==> config.mk <==
export PLATFORM = ihp-sg13g2
export DESIGN_NAME = dht11_sensor_responder
export DESIGN_NICKNAME = d
export VERILOG_FILES = /design/src/rtl/dht11_sensor_responder.sv
export SDC_FILE = /design/constraint.sdc
export NUM_CORES = 1
export LEC_CHECK = 0
export ABC_AREA = 1
export BUFFER_PORTS_ARGS = -buffer_cell sg13g2_buf_2
export CORE_MARGIN = 18
export CORE_UTILIZATION = 55
export DETAILED_ROUTE_END_ITERATION = 8
export MAX_ROUTING_LAYER = Metal4
export PLACE_DENSITY = 0.76
export SKIP_CTS_REPAIR_TIMING = 1
export SLEW_MARGIN = 20
export SYNTH_ARGS = -nofsm -noshare
export SYNTH_HDL_FRONTEND = slang
export SYNTH_SLANG_ARGS = --single-unit
==> constraint.sdc <==
create_clock -name clk -period 3.21 [get_ports clk]
set_input_delay 0.1605 -clock clk [delete_from_list [all_inputs] [get_ports clk]]
set_output_delay 0.1605 -clock clk [all_outputs]
set_load 0.02 [all_outputs]
==> src/rtl/dht11_sensor_responder.sv <==
// DHT11 sensor-side responder: detects the host start pulse, then sends the response preamble and a 40-bit frame.
// Optional DHT11_ERR_INJECT_EN adds inject_err, which flips checksum bit 0 of the latched frame.
module dht11_sensor_responder #(
  parameter int TICKS_PER_US  = 50,
  parameter int START_MIN_US  = 18000,
  parameter int RESP_DELAY_US = 30,
  parameter int RESP_LOW_US   = 80,
  parameter int RESP_HIGH_US  = 80,
  parameter int BIT_LOW_US    = 50,
  parameter int BIT0_HIGH_US  = 26,
  parameter int BIT1_HIGH_US  = 70,
  parameter int COOLDOWN_US   = 1000
) (
  input  logic       clk,
  input  logic       rst,
  input  logic       dht11_data_in,
  input  logic [7:0] hum_int,
  input  logic [7:0] hum_dec,
  input  logic [7:0] temp_int,
  input  logic [7:0] temp_dec,
  output logic       dht11_drive_low,
  output logic       busy,
  output logic       frame_done
`ifdef DHT11_ERR_INJECT_EN
  , input logic      inject_err
`endif
);

  typedef enum logic [3:0] {
    IDLE, MEAS_LOW, WAIT_REL, RESP_DELAY, RESP_LOW,
    RESP_HIGH, BIT_LOW, BIT_HIGH, END_LOW, COOLDOWN
  } state_t;

  localparam logic [15:0] PRE_LOAD = 16'(TICKS_PER_US - 1);

  function automatic logic [15:0] phase_len(input int us);
    return 16'(us - 1);
  endfunction

  state_t      state;
  logic [1:0]  sync;
  logic        line_s;
  logic [15:0] pre_cnt;
  logic [15:0] us_cnt;
  logic        tick;
  logic        phase_done;
  logic [39:0] frame_sr;
  logic [5:0]  bit_idx;
  logic [7:0]  checksum;

  assign line_s     = sync[1];
  assign tick       = (pre_cnt == '0);
  assign phase_done = tick && (us_cnt == '0);

  always_comb begin
    checksum = hum_int + hum_dec + temp_int + temp_dec;
`ifdef DHT11_ERR_INJECT_EN
    if (inject_err) checksum = checksum ^ 8'h01;
`endif
  end

  // Each phase reloads both down-counters so it lasts exactly N * TICKS_PER_US cycles.
  always_ff @(posedge clk) begin
    if (rst) begin
      state           <= IDLE;
      sync            <= 2'b11;
      pre_cnt         <= '0;
      us_cnt          <= '0;
      frame_sr        <= '0;
      bit_idx         <= '0;
      dht11_drive_low <= 1'b0;
      busy            <= 1'b0;
      frame_done      <= 1'b0;
    end else begin
      sync       <= {sync[0], dht11_data_in};
      frame_done <= 1'b0;
      if (tick) begin
        pre_cnt <= PRE_LOAD;
        if (us_cnt != '0) us_cnt <= us_cnt - 16'd1;
      end else begin
        pre_cnt <= pre_cnt - 16'd1;
      end

      case (state)
        IDLE: if (!line_s) begin
          state   <= MEAS_LOW;
          pre_cnt <= PRE_LOAD;
          us_cnt  <= phase_len(START_MIN_US);
        end
        MEAS_LOW: begin
          if (line_s) state <= IDLE;
          else if (phase_done) state <= WAIT_REL;
        end
        WAIT_REL: if (line_s) begin
          frame_sr <= {hum_int, hum_dec, temp_int, temp_dec, checksum};
          bit_idx  <= '0;
          busy     <= 1'b1;
          state    <= RESP_DELAY;
          pre_cnt  <= PRE_LOAD;
          us_cnt   <= phase_len(RESP_DELAY_US);
        end
        RESP_DELAY: if (phase_done) begin
          state           <= RESP_LOW;
          dht11_drive_low <= 1'b1;
          pre_cnt         <= PRE_LOAD;
          us_cnt          <= phase_len(RESP_LOW_US);
        end
        RESP_LOW: if (phase_done) begin
          state           <= RESP_HIGH;
          dht11_drive_low <= 1'b0;
          pre_cnt         <= PRE_LOAD;
          us_cnt          <= phase_len(RESP_HIGH_US);
        end
        RESP_HIGH: if (phase_done) begin
          state           <= BIT_LOW;
          dht11_drive_low <= 1'b1;
          pre_cnt         <= PRE_LOAD;
          us_cnt          <= phase_len(BIT_LOW_US);
        end
        BIT_LOW: if (phase_done) begin
          state           <= BIT_HIGH;
          dht11_drive_low <= 1'b0;
          pre_cnt         <= PRE_LOAD;
          us_cnt          <= frame_sr[39] ? phase_len(BIT1_HIGH_US) : phase_len(BIT0_HIGH_US);
        end
        BIT_HIGH: if (phase_done) begin
          dht11_drive_low <= 1'b1;
          pre_cnt         <= PRE_LOAD;
          us_cnt          <= phase_len(BIT_LOW_US);
          if (bit_idx == 6'd39) begin
            state <= END_LOW;
          end else begin
            state    <= BIT_LOW;
            bit_idx  <= bit_idx + 6'd1;
            frame_sr <= {frame_sr[38:0], 1'b0};
          end
        end
        END_LOW: if (phase_done) begin
          state           <= COOLDOWN;
          dht11_drive_low <= 1'b0;
          frame_done      <= 1'b1;
          pre_cnt         <= PRE_LOAD;
          us_cnt          <= phase_len(COOLDOWN_US);
        end
        COOLDOWN: if (phase_done) begin
          state <= IDLE;
          busy  <= 1'b0;
        end
        default: begin
          state           <= IDLE;
          dht11_drive_low <= 1'b0;
          busy            <= 1'b0;
        end
      endcase
    end
  end

endmodule

; Word-level counts from Yosys, hierarchy flattened
; Index checks and enable logic that the tools add are counted.
[totals]
reg_bits = 87
inputBits = 35
out_inout_bits = 3
word_cells = 101
[classes]
n_addsub = 6
eq_ne = 23
mux = 42
bitwise_logic = 3
n_reduce_logical = 18
[ops]
columns = op, count
row1 = 16-bit 2-to-1 mux, 12
row2 = 40-bit 2-to-1 mux, 3
row3 = 16-bit one-hot mux with 6 select lines, 1
row4 = 40-bit one-hot mux with 2 select lines, 1
row5 = 4-bit 2-to-1 mux, 12
row6 = 16-bit one-hot mux with 3 select lines, 1
row7 = 4-bit one-hot mux with 10 select lines, 1
row8 = 16-bit zero test, 2
row9 = 16-bit by 1-bit subtractor with 16-bit output (second input constant), 2
row10 = 8-bit adder, 3
row11 = 2-bit != test (second input constant), 10
row12 = 6-bit 2-to-1 mux, 3
row13 = 4-bit by 3-bit equality test with 1-bit output (second input constant), 4
row14 = 16-bit nonzero test, 1
row15 = 6-bit one-hot mux with 2 select lines, 1
row16 = 10-bit AND reduction, 1
row17 = 4-bit by 2-bit equality test with 1-bit output (second input constant), 2
row18 = 4-bit equality test (second input constant), 2
row19 = 8-bit OR reduction, 1
row20 = 7-bit 2-to-1 mux, 1
row21 = 6-bit by 1-bit adder with 6-bit output (second input constant), 1
row22 = 6-bit equality test (second input constant), 1
row23 = 1-bit one-hot mux with 3 select lines, 2
row24 = 3-bit AND reduction, 2
row25 = other kinds (13), 22

; Longest topological paths before layout
; Gate-level depths: netlist of the first run.
[depth]
depth_word = 5
depth_mapped = 22
depth_no_buf = 21

; Worst setup path before layout of the first run
; OpenSTA, ideal clock, no wires.
[synth_timing]
path_kind = flip-flop to flip-flop
startpoint = register pre_cnt[1]
endpoint = register frame_sr[38]
setup_time_ps = 126
t_arrival_ps = 1824
required_ps = 3084
slack_ps = 1259
path_stages_with_launch = 23
period_less_slack_ps = 1951
cell_sequence = dfrbpq_1 nor2_2 nand2_2 nor2_2 nand2_2 nor2_2 nand2b_2 nor2_2 nand2b_2 nor2_2 nand2b_2 nor4_2 nand2_2 inv_4 nand2_2 nand2_2 nand2_2 nor2b_2 inv_4 nor2_2 buf_8 nand2_1 a21oi_1
[synth_between]
elab_chain_cells = 4
[synth_rtl]
columns = element, line
row1 = "start, declared", 43  ; logic [15:0] pre_cnt;
row2 = "start signal, assigned", 81  ; pre_cnt <= pre_cnt - 16'd1;
row3 = 16-bit zero test, 52  ; assign tick = (pre_cnt == '0);
row4 = 1-bit logical AND, 53  ; assign phase_done = tick && (us_cnt == '0);
row5 = 2-bit != test (no line), --
row6 = 4-bit AND reduction (no line), --
row7 = "end signal, assigned", 95  ; frame_sr <= {hum_int, hum_dec, temp_int, temp_dec, checksum};
row8 = "end signal, assigned", 135  ; frame_sr <= {frame_sr[38:0], 1'b0};
row9 = "end, declared", 47  ; logic [39:0] frame_sr;
; No other way between the ends.
; A chain may end at the register's enable or synchronous reset.

; Worst setup path in the final report of the first run
[layout_timing]
startpoint = register pre_cnt[1]
endpoint = register frame_sr[27]
; The elaborated chain is that of the path after synthesis.

==> flow_metrics.env, run 1 <==
export IMPL_path_clk_slew_ns=0.04
export IMPL_drive_gt1_share_pct=9.573
export IMPL_synth_commonest_cells="113 x nand2_1, 93 x a21oi_1, 87 x dfrbpq_1"
export IMPL_cts_tree="done"
export IMPL_yosys_top_cells_area="dfrbpq_1 48%, a21oi_1 9.5%, nand2_1 9.2%, a22oi_1 4.9%, xnor2_1 4.7%"
export IMPL_timing_final_crit_share_pct=81.00
export IMPL_clock_root_buffer="buf_4"
export IMPL_nFillCells=821
export IMPL_io_pins=38
export IMPL_cpPeakStageDelay_ns=0.20
export IMPL_critPathRequiredTime_ns=3.43
export IMPL_hold_violations=0
export IMPL_p_per_area_nw_per_um2=336.4
export IMPL_synthCells=615
export IMPL_cts_buffers=17
export IMPL_crit_top_cell="nand2_2"
export IMPL_wire_per_inst_um=20.79
export IMPL_yosys_warnings=1
export IMPL_finalNetCount=801
export IMPL_layout_min_cycle_time_ns=2.600
export IMPL_gp_congestion=0.6250
export IMPL_grt_pass1_wl_um=26720
export IMPL_hpwl_um=12730
export IMPL_end_kind="register"
export IMPL_slew_headroom_pct=88.10
export IMPL_drc_errors=0
export IMPL_antenna_found_initial=0
export IMPL_insertedDiodeCount=0
export IMPL_status="finished, violations left"
export IMPL_core_area_sq_um=15810
export IMPL_synth_area_leader_cell="dfrbpq_1"
export IMPL_grt_max_degree=17
export IMPL_slew_viol_final=0
export IMPL_rsz0062_at_grt="false"
export IMPL_startpoint_type="register"
export IMPL_die_w_um=163.2
export IMPL_grt_pass1_vias=4449
export IMPL_netlist_area_leader_share_pct=47.89
export IMPL_ys_seq_area_share_pct=47.89
export IMPL_start_util_pct=56.31
export IMPL_setup_tns_ns=0
export IMPL_crit_fanout=7
export IMPL_ir_drop_v=0.008503
export IMPL_p_leak_nw=384.1
export IMPL_synth_most_common_cell="nand2_1"
export IMPL_htreeDepth=4
export IMPL_syn_cell_area_sq_um=8901
export IMPL_crit_buf_inv=5
export IMPL_cp_slowest_cell="dfrbpq_1"
export IMPL_fp_dieArea_sq_um=26640
export IMPL_drv_fanout=1
export IMPL_synthFlopType="dfrbpq_1"
export IMPL_drv_cap=0
export IMPL_setup_viol=0
export IMPL_syn_area_per_cell_sq_um=14.47
export IMPL_cpLargestDelayFamily="simple AND/OR/NAND/NOR gates"
export IMPL_place_port_buffers=37
export IMPL_via_per_inst=5.761
export IMPL_synth_cell_types=31
export IMPL_arrival_ns=2.82
export IMPL_vias=4453
export IMPL_worst_pin_slew_ns=0.2985
export IMPL_clock_sinks=87
export IMPL_ant_nets=0
export IMPL_clock_latency_ns=0.34
export IMPL_fin_skew_ns=0.004493
export IMPL_grt_usage_pct=11.84
export IMPL_dr_pass1_iters=5
export IMPL_grt_overflow=0
export IMPL_fp_dieH_um=163.2
export IMPL_fmax_mhz=384.6
export IMPL_ys_seq_elements=87
export IMPL_path_cells="nor2_2, nand2_2, nor2_2, nand2_2, nor2_2, nand2b_2, nor2_2, nand2b_2, nor2_2, nand2b_2, nor4_2, nand2_2, inv_4, nand2_2, nand2_2, nand2_2, nor2b_2, inv_4, buf_1, buf_1, buf_1, a22oi_1, a21oi_1"
export IMPL_finish_utilization_pct=65.52
export IMPL_routed_wl_um=16070
export IMPL_area_delta_synth_final_pct=16.35
export IMPL_path_class="reg -> reg"
export IMPL_hp_class="in -> reg"
export IMPL_violations="max-fanout violations"
export IMPL_nWellTaps=0
export IMPL_drtIter0Drc=295
export IMPL_clockBufferDepth=2
export IMPL_rows=33
==> layout make-up <==
type                       count  area (sq um)  area share, %
clock buffer                  17         391.9          3.784
clock inverter                 9         48.99         0.4730
sequential                    87          4262          41.15
inverter                      64         359.3          3.469
multi-input combinational    442          4090          39.49
tie                           87         631.4          6.097
timing repair buffer          67         573.4          5.536
==> state kept, by name, indices dropped and copies added, names as in the netlist <==
name	cells
state	4
pre_cnt	16
frame_sr	40
busy	1
bit_idx	6
dht11_drive_low	1
us_cnt	16
sync	2
frame_done	1
==> where the power goes <==
part | total [mW] | switching (mW) | internal, mW
Sequential | 1.88 | 0.0981 | 1.79
Combinational | 0.928 | 0.576 | 0.352
Clock | 0.673 | 0.288 | 0.384
Total | 3.48 | 0.962 | 2.52
==> layout by cell type (no fill, tap or decap), drive strengths merged, types with 2 or more instances in the layout <==
master,instances
and2,3
nor3,13
nand2b,15
nor2b,9
nand3b,5
a21oi,93
nor2,60
dfrbpq,87
tiehi,87
nand2,119
inv,73
o21ai,19
a22oi,40
a21o,2
dlygate4sd3,2
nand3,16
nor4,5
xnor2,29
xor2,9
buf,82
a221oi,2
==> final timing paths <==
check	start	cells past startpoint	slack, ns	to
max reg2reg	pre_cnt[1]	23	0.61	frame_sr[27]
max	pre_cnt[1]	23	0.61	frame_sr[27]
min reg2reg	sync[0]	1	0.26	sync[1]
min	hum_int[5]	3	0.02	frame_sr[37]
==> metal layers <==
layer | routed length (um) | share of wire (%) | GRT usage [%] | up-vias
Metal4 | 742 | 4.6 | 0.2056 | 0
Metal1 | - | - | - | 2337
Metal3 | 5882 | 37 | 11.28 | 159
Metal2 | 9443 | 59 | 24.21 | 1957
Metal5 | 0 | 0 | - | -
==> logic make-up (layout without fill, tap and decap cells) <==
family	Yosys count	count (layout)	synth area share, %
xor gates and xnor gates	38	38	6.198
AOI/OAI and AO/OA	156	156	16.90
buffers and inverters	85	157	6.096
other	1	87	0.08155
and+or+nand+nor	248	248	22.83
DFF	87	87	47.89
==> per-stage QoR <==
stage          power, mW  std cells  cell area (sq um)  worst slack (ns)  hold slack [ns]
2_1_floorplan      2.588        701               9526             1.259           0.2526
3_3_place_gp       2.769        745               9883            0.8153           0.2540
3_5_place_dp       2.810        745               9883            0.6498           0.2598
4_1_cts            3.485        771              10320            0.6307         -0.01500
5_1_grt            3.679        773              10360            0.3151          0.01098
6_report           3.484        773              10360            0.6099          0.02360
==> worst reg2reg max path, delay by kind of cell (launching register included) <==
family | cells | stage delay (ns)
AND/OR/NAND/NOR | 16 | 1.54
buffers and inverters | 5 | 0.54
flip-flops | 1 | 0.20
AO/OA/AOI/OAI | 2 | 0.19
Note: power is estimated with default switching activity, not from simulation.
==> inputs of run 2 (changes only) <==
==> constraint.sdc (replaced) <==
create_clock -name clk -period 2.7 [get_ports clk]
set_input_delay 0.135 -clock clk [delete_from_list [all_inputs] [get_ports clk]]
set_output_delay 0.135 -clock clk [all_outputs]
set_load 0.02 [all_outputs]
==> flow_metrics.env, run 2 (synthesis results as in run 1) <==
export IMPL_drv_cap=0
export IMPL_drv_fanout=1
export IMPL_finalNetCount=817
export IMPL_grt_usage_pct=11.65
export IMPL_fp_dieArea_sq_um=26640
export IMPL_grt_max_degree=17
export IMPL_drtIter0Drc=219
export IMPL_pwr_share_clk_pct=18.9
export IMPL_drive_gt1_share_pct=9.886
export IMPL_top_regs="frame_sr x40, pre_cnt x16, us_cnt x16"
export IMPL_cts_tree="done"
export IMPL_worst_pin_slew_ns=0.2942
export IMPL_end_kind="register"
export IMPL_critPathRequiredTime_ns=2.92
export IMPL_fin_skew_ns=0.008710
export IMPL_fin_area_sq_um=10600
export IMPL_fp_dieH_um=163.2
export IMPL_place_port_buffers=37
export IMPL_grt_pass1_vias=4294
export IMPL_timing_final_crit_share_pct=91.26
export IMPL_start_util_pct=56.31
export IMPL_startpoint_type="register"
export IMPL_grt_pass1_wl_um=26000
export IMPL_layout_min_cycle_time_ns=2.464
export IMPL_wire_per_inst_um=20.11
export IMPL_area_delta_synth_final_pct=19.06
export IMPL_via_per_inst=5.611
export IMPL_path_clk_slew_ns=0.04
export IMPL_antenna_found_initial=0
export IMPL_hpwl_um=12460
export IMPL_vias=4427
export IMPL_layout_commonest_cell="nand2_1"
export IMPL_dr_pass1_iters=4
export IMPL_hold_violations=0
export IMPL_status="finished, violations left"
export IMPL_p_int_mw=3.024
export IMPL_path_class="reg -> reg"
export IMPL_ant_nets=0
export IMPL_post_place_ws_ns=0.2475
export IMPL_p_per_area_nw_per_um2=392.5
export IMPL_p_leak_nw=377.5
export IMPL_power_switching_mw=1.135
export IMPL_crit_fanout=8
export IMPL_regMostFlops="frame_sr"
export IMPL_swShare_pct=27.29
export IMPL_clock_latency_ns=0.34
export IMPL_htreeDepth=4
export IMPL_placed_area_sq_um=9874
export IMPL_setup_viol=0
export IMPL_clock_sinks=87
export IMPL_hp_class="in -> reg"
export IMPL_fmax_mhz=405.8
export IMPL_largest_register_ffs=40
export IMPL_seq_power_share_pct=53.9
export IMPL_clock_root_buffer="buf_4"
export IMPL_io_pins=38
export IMPL_hp_start="temp_dec[5]"
export IMPL_rows=33
export IMPL_cts_buffers=17
export IMPL_violations="max-fanout violations"
export IMPL_cp_startpoint="pre_cnt[1]"
export IMPL_setup_ws_ns=0.2360
export IMPL_routed_wl_um=15870
export IMPL_grt_overflow=0
export IMPL_die_w_um=163.2
export IMPL_arrival_ns=2.68
export IMPL_rrSetupSlack_ns=0.24
export IMPL_drc_errors=0
export IMPL_crit_reg2reg_launch="pre_cnt[1]"
export IMPL_gp_congestion=0.6301
export IMPL_nWellTaps=0
export IMPL_final_cell_mix="113 x nand2_1, 93 x a21oi_1, 87 x dfrbpq_1, 87 x tiehi, 71 x inv_1"
export IMPL_clockBufferDepth=2
export IMPL_insertedDiodeCount=0
export IMPL_slew_viol_final=0
export IMPL_core_area_sq_um=15810
export IMPL_slew_headroom_pct=88.27
export IMPL_power_frac_comb_pct=27.3
export IMPL_ir_drop_v=0.009303
-- run 2: per-stage QoR --
| stage | hold WS (ns) | total power [mW] | TNS [ns] | std cells | utilization [%] |
|---|---|---|---|---|---|
| after floorplan | 0.2318 | 3.077 | 0 | 701 | - |
| after global placement | 0.2551 | 3.287 | 0 | 744 | 62.47 |
| after detailed placement | 0.2598 | 3.331 | 0 | 744 | 62.47 |
| after CTS | -0.04500 | 4.126 | 0 | 770 | 65.25 |
| after global routing | 0.002339 | 4.391 | -0.03612 | 789 | 67.05 |
| final | 0.009868 | 4.160 | 0 | 789 | 67.05 |
-- run 2: worst max-delay path: stages, from the launching register on --
cell and delay, ns:
dfrbpq_1 0.20, nor2_2 0.07, nand2_2 0.07, nor2_2 0.09
nand2_2 0.09, nor2_2 0.06, nand2b_2 0.07, nor2_2 0.07
nand2b_2 0.07, nor2_2 0.08, nand2b_2 0.10, nor4_2 0.22
nand2_2 0.15, inv_4 0.06, nand2_2 0.09, nand2_2 0.08
nand2_2 0.08, nor2b_2 0.11, inv_4 0.04, buf_1 0.13
buf_1 0.18, a22oi_1 0.14, a21oi_1 0.08
-- run 2: power by group through the flow --
stage	clock network, mW	logic (mW)	registers, mW
floorplan	0	0.853	2.22
global placement	0	1.04	2.25
detailed placement	0	1.07	2.26
CTS	0.802	1.08	2.24
global route	0.854	1.28	2.26
finish	0.785	1.13	2.24
-- run 2: final timing paths --
| kind | endpoint | cells after the start |
|---|---|---|
| max | frame_sr[22] | 22 |
| min | frame_sr[13] | 3 |
| max reg2reg | frame_sr[22] | 22 |
| min reg2reg | sync[1] | 1 |
-- run 2: layout make-up --
cell class,instances,area (sq um)
inverter,64,359.3
fill,795,5209
clock buffer,17,391.9
tie,87,631.4
timing repair buffer,83,814.7
clock inverter,9,48.99
multi-input combinational,442,4090
sequential,87,4262
-- run 2: routing by layer --
layer / up-vias / track usage [%] / wire length [um]
Metal1: 2374 / - / -
Metal2: 1928 / 23.63 / 9327
Metal3: 125 / 11.41 / 5990
Metal4: 0 / 0 / 552
Metal5: - / - / 0
==> inputs of run 3 (changes only) <==
--- a/config.mk
+++ b/config.mk
@@ -5,13 +5,12 @@
 export SDC_FILE = /design/constraint.sdc
 export NUM_CORES = 1
 export LEC_CHECK = 0
-export ABC_AREA = 1
 export BUFFER_PORTS_ARGS = -buffer_cell sg13g2_buf_2
 export CORE_MARGIN = 18
 export CORE_UTILIZATION = 55
 export DETAILED_ROUTE_END_ITERATION = 8
 export MAX_ROUTING_LAYER = Metal4
-export PLACE_DENSITY = 0.76
+export PLACE_DENSITY = 0.75
 export SKIP_CTS_REPAIR_TIMING = 1
 export SLEW_MARGIN = 20
 export SYNTH_ARGS = -nofsm -noshare
==> constraint.sdc (replaced) <==
create_clock -name clk -period 2.7 [get_ports clk]
set_input_delay 0 -clock clk [delete_from_list [all_inputs] [get_ports clk]]
set_output_delay 0 -clock clk [all_outputs]
set_load 0.02 [all_outputs]
==> flow_metrics.env, run 3 <==
export IMPL_syn_cell_area_sq_um=9662
export IMPL_violations="max-fanout violations"
export IMPL_post_place_ws_ns=0.4493
export IMPL_crit_fanout=8
export IMPL_area_delta_synth_final_pct=17.99
export IMPL_cpPeakStageDelay_ns=0.26
export IMPL_gp_congestion=0.6100
export IMPL_hold_path_depth=3
export IMPL_synth_commonest_cells="87 x a21oi_1, 87 x dfrbpq_1, 69 x nand2_1"
export IMPL_insertedDiodeCount=0
export IMPL_multiInputGateArea_sq_um=4808
export IMPL_setup_tns_ns=0
export IMPL_yosys_top_cells_area="dfrbpq_1 44%, a21oi_1 8.2%, xnor2_1 5.9%, nand2_1 5.2%, a22oi_1 4.7%"
export IMPL_nWellTaps=0
export IMPL_synth_cell_types=35
export IMPL_cts_buffers=17
export IMPL_setup_ws_ns=0.4184
export IMPL_rows=34
export IMPL_ys_seq_elements=87
export IMPL_synthFlopType="dfrbpq_1"
export IMPL_hpwl_um=13620
export IMPL_die_w_um=168.5
export IMPL_status="finished, violations left"
export IMPL_largest_register_ffs=40
export IMPL_via_per_inst=6.044
export IMPL_crit_reg2reg_launch="pre_cnt[0]"
export IMPL_slew_viol_final=0
export IMPL_synth_area_leader_cell="dfrbpq_1"
export IMPL_grt_max_degree=17
export IMPL_grt_overflow=0
export IMPL_drtIter0Drc=298
export IMPL_min_to="frame_sr[24]"
export IMPL_final_cell_mix="87 x a21oi_1, 87 x dfrbpq_1, 87 x tiehi"
export IMPL_yosys_warnings=1
export IMPL_fmax_mhz=438.3
export IMPL_routed_wl_um=17730
export IMPL_drive_gt1_share_pct=7.635
export IMPL_ant_nets=0
export IMPL_path_cells="nor4_2, and4_2, nand4_1, nor4_2, nor2b_2, and4_2, buf_1, buf_1, a22oi_1, a21oi_1"
export IMPL_htreeDepth=4
export IMPL_crit_buf_inv=2
export IMPL_regMostFlops="frame_sr"
export IMPL_fp_dieArea_sq_um=28410
export IMPL_ir_drop_v=0.008219
export IMPL_worst_pin_slew_ns=0.3027
export IMPL_antenna_found_initial=0
export IMPL_critPathRequiredTime_ns=2.90
export IMPL_fin_skew_ns=0.004090
export IMPL_timing_final_crit_share_pct=84.50
export IMPL_finish_utilization_pct=67.20
export IMPL_grt_usage_pct=11.62
export IMPL_core_area_sq_um=16960
export IMPL_layout_min_cycle_time_ns=2.282
export IMPL_grt_pass1_wl_um=28240
export IMPL_synthCells=639
export IMPL_hp_start="hum_dec[0]"
export IMPL_cpLargestDelayFamily="simple AND/OR/NAND/NOR gates"
export IMPL_dr_pass1_iters=4
export IMPL_clockBufferDepth=2
export IMPL_hold_violations=0
export IMPL_clock_sinks=87
export IMPL_end_kind="register"
export IMPL_reg2reg_to="frame_sr[38]"
export IMPL_drv_cap=0
export IMPL_top_regs="frame_sr x40, pre_cnt x16, us_cnt x16"
export IMPL_vias=4908
export IMPL_drc_errors=0
export IMPL_slew_headroom_pct=87.93
export IMPL_setup_viol=0
export IMPL_wire_per_inst_um=21.84
export IMPL_grt_pass1_vias=4702
export IMPL_syn_area_per_cell_sq_um=15.12
export IMPL_netlist_area_leader_share_pct=44.12
export IMPL_ys_seq_area_share_pct=44.12
export IMPL_clock_root_buffer="buf_4"
export IMPL_cp_slowest_cell="nand4_1"
export IMPL_rrSetupSlack_ns=0.42
export IMPL_path_clk_slew_ns=0.03
export IMPL_place_port_buffers=37
export IMPL_cts_tree="done"
export IMPL_p_leak_nw=405.8
export IMPL_clock_latency_ns=0.33
export IMPL_rsz0062_at_grt="false"
export IMPL_nFillCells=853
export IMPL_register_area_sq_um=4262
export IMPL_hp_class="in -> reg"
export IMPL_ff2ff_path_depth=10
export IMPL_drv_fanout=1
export IMPL_startpoint_type="register"
export IMPL_finalNetCount=840
export IMPL_p_per_area_nw_per_um2=326.6
export IMPL_start_util_pct=56.95
export IMPL_io_pins=38
export IMPL_fp_dieH_um=168.5
export IMPL_arrival_ns=2.48
export IMPL_path_class="reg -> reg"
## run 3: per-stage QoR
stage / total power [mW] / std cells / hold slack, ns / instance area [sq um]
global placement: 2.878 / 753 / 0.1639 / 10420
detailed placement: 2.918 / 753 / 0.1735 / 10420
CTS: 3.711 / 779 / -0.1736 / 10860
finish: 3.723 / 812 / 0.01506 / 11400
floorplan: 2.745 / 725 / 0.1052 / 10290
global route: 3.921 / 812 / 0.01583 / 11400
## run 3: metal layers
layer / wire length, um / track usage (%)
Metal5: 0 / -
Metal4: 918 / 0.09663
Metal3: 6913 / 11.76
Metal2: 9901 / 22.97
## run 3: layout make-up
class / count / area share, %
Multi-Input combinational cell: 484 / 42.18
Sequential cell: 87 / 37.39
Timing Repair Buffer: 107 / 10.03
Tie cell: 87 / 5.539
Clock buffer: 17 / 3.438
Inverter: 21 / 1.003
Clock inverter: 9 / 0.4297
## run 3: worst register-to-register path, delay by kind of cell, from the launching register on
| family | cells | stage delay, ns |
|---|---|---|
| buf+inv | 2 | 0.40 |
| simple gates | 6 | 1.35 |
| compound gates | 2 | 0.19 |
| flops | 1 | 0.22 |
## run 3: cells by family (layout without fill, tap and decap cells)
family                    after synthesis  after routing  synth area share, %
and+or+nand+nor                       239            239                21.64
buffers and inverters                  67            154                6.048
xor gates and xnor gates               59             59                8.865
muxes                                   2              2               0.3756
other                                   1             87              0.07513
AOI/OAI and AO/OA                     184            184                18.88
DFF                                    87             87                44.12
## run 3: worst max-delay path by stage
stage                     cells after the start        from      endpoint
after floorplan                              11  pre_cnt[0]    bit_idx[5]
after global placement                       10  pre_cnt[0]  frame_sr[18]
after detailed placement                     10  pre_cnt[1]  frame_sr[30]
after CTS                                    10  pre_cnt[0]  frame_sr[33]
after global routing                         10  pre_cnt[0]  frame_sr[23]
final                                        10  pre_cnt[0]  frame_sr[38]
## run 3: report_power, final
part | switching, mW | internal (mW) | total (mW)
Clock | 0.332 | 0.456 | 0.789
Sequential | 0.0869 | 1.98 | 2.07
Combinational | 0.476 | 0.386 | 0.863
Total | 0.896 | 2.83 | 3.72
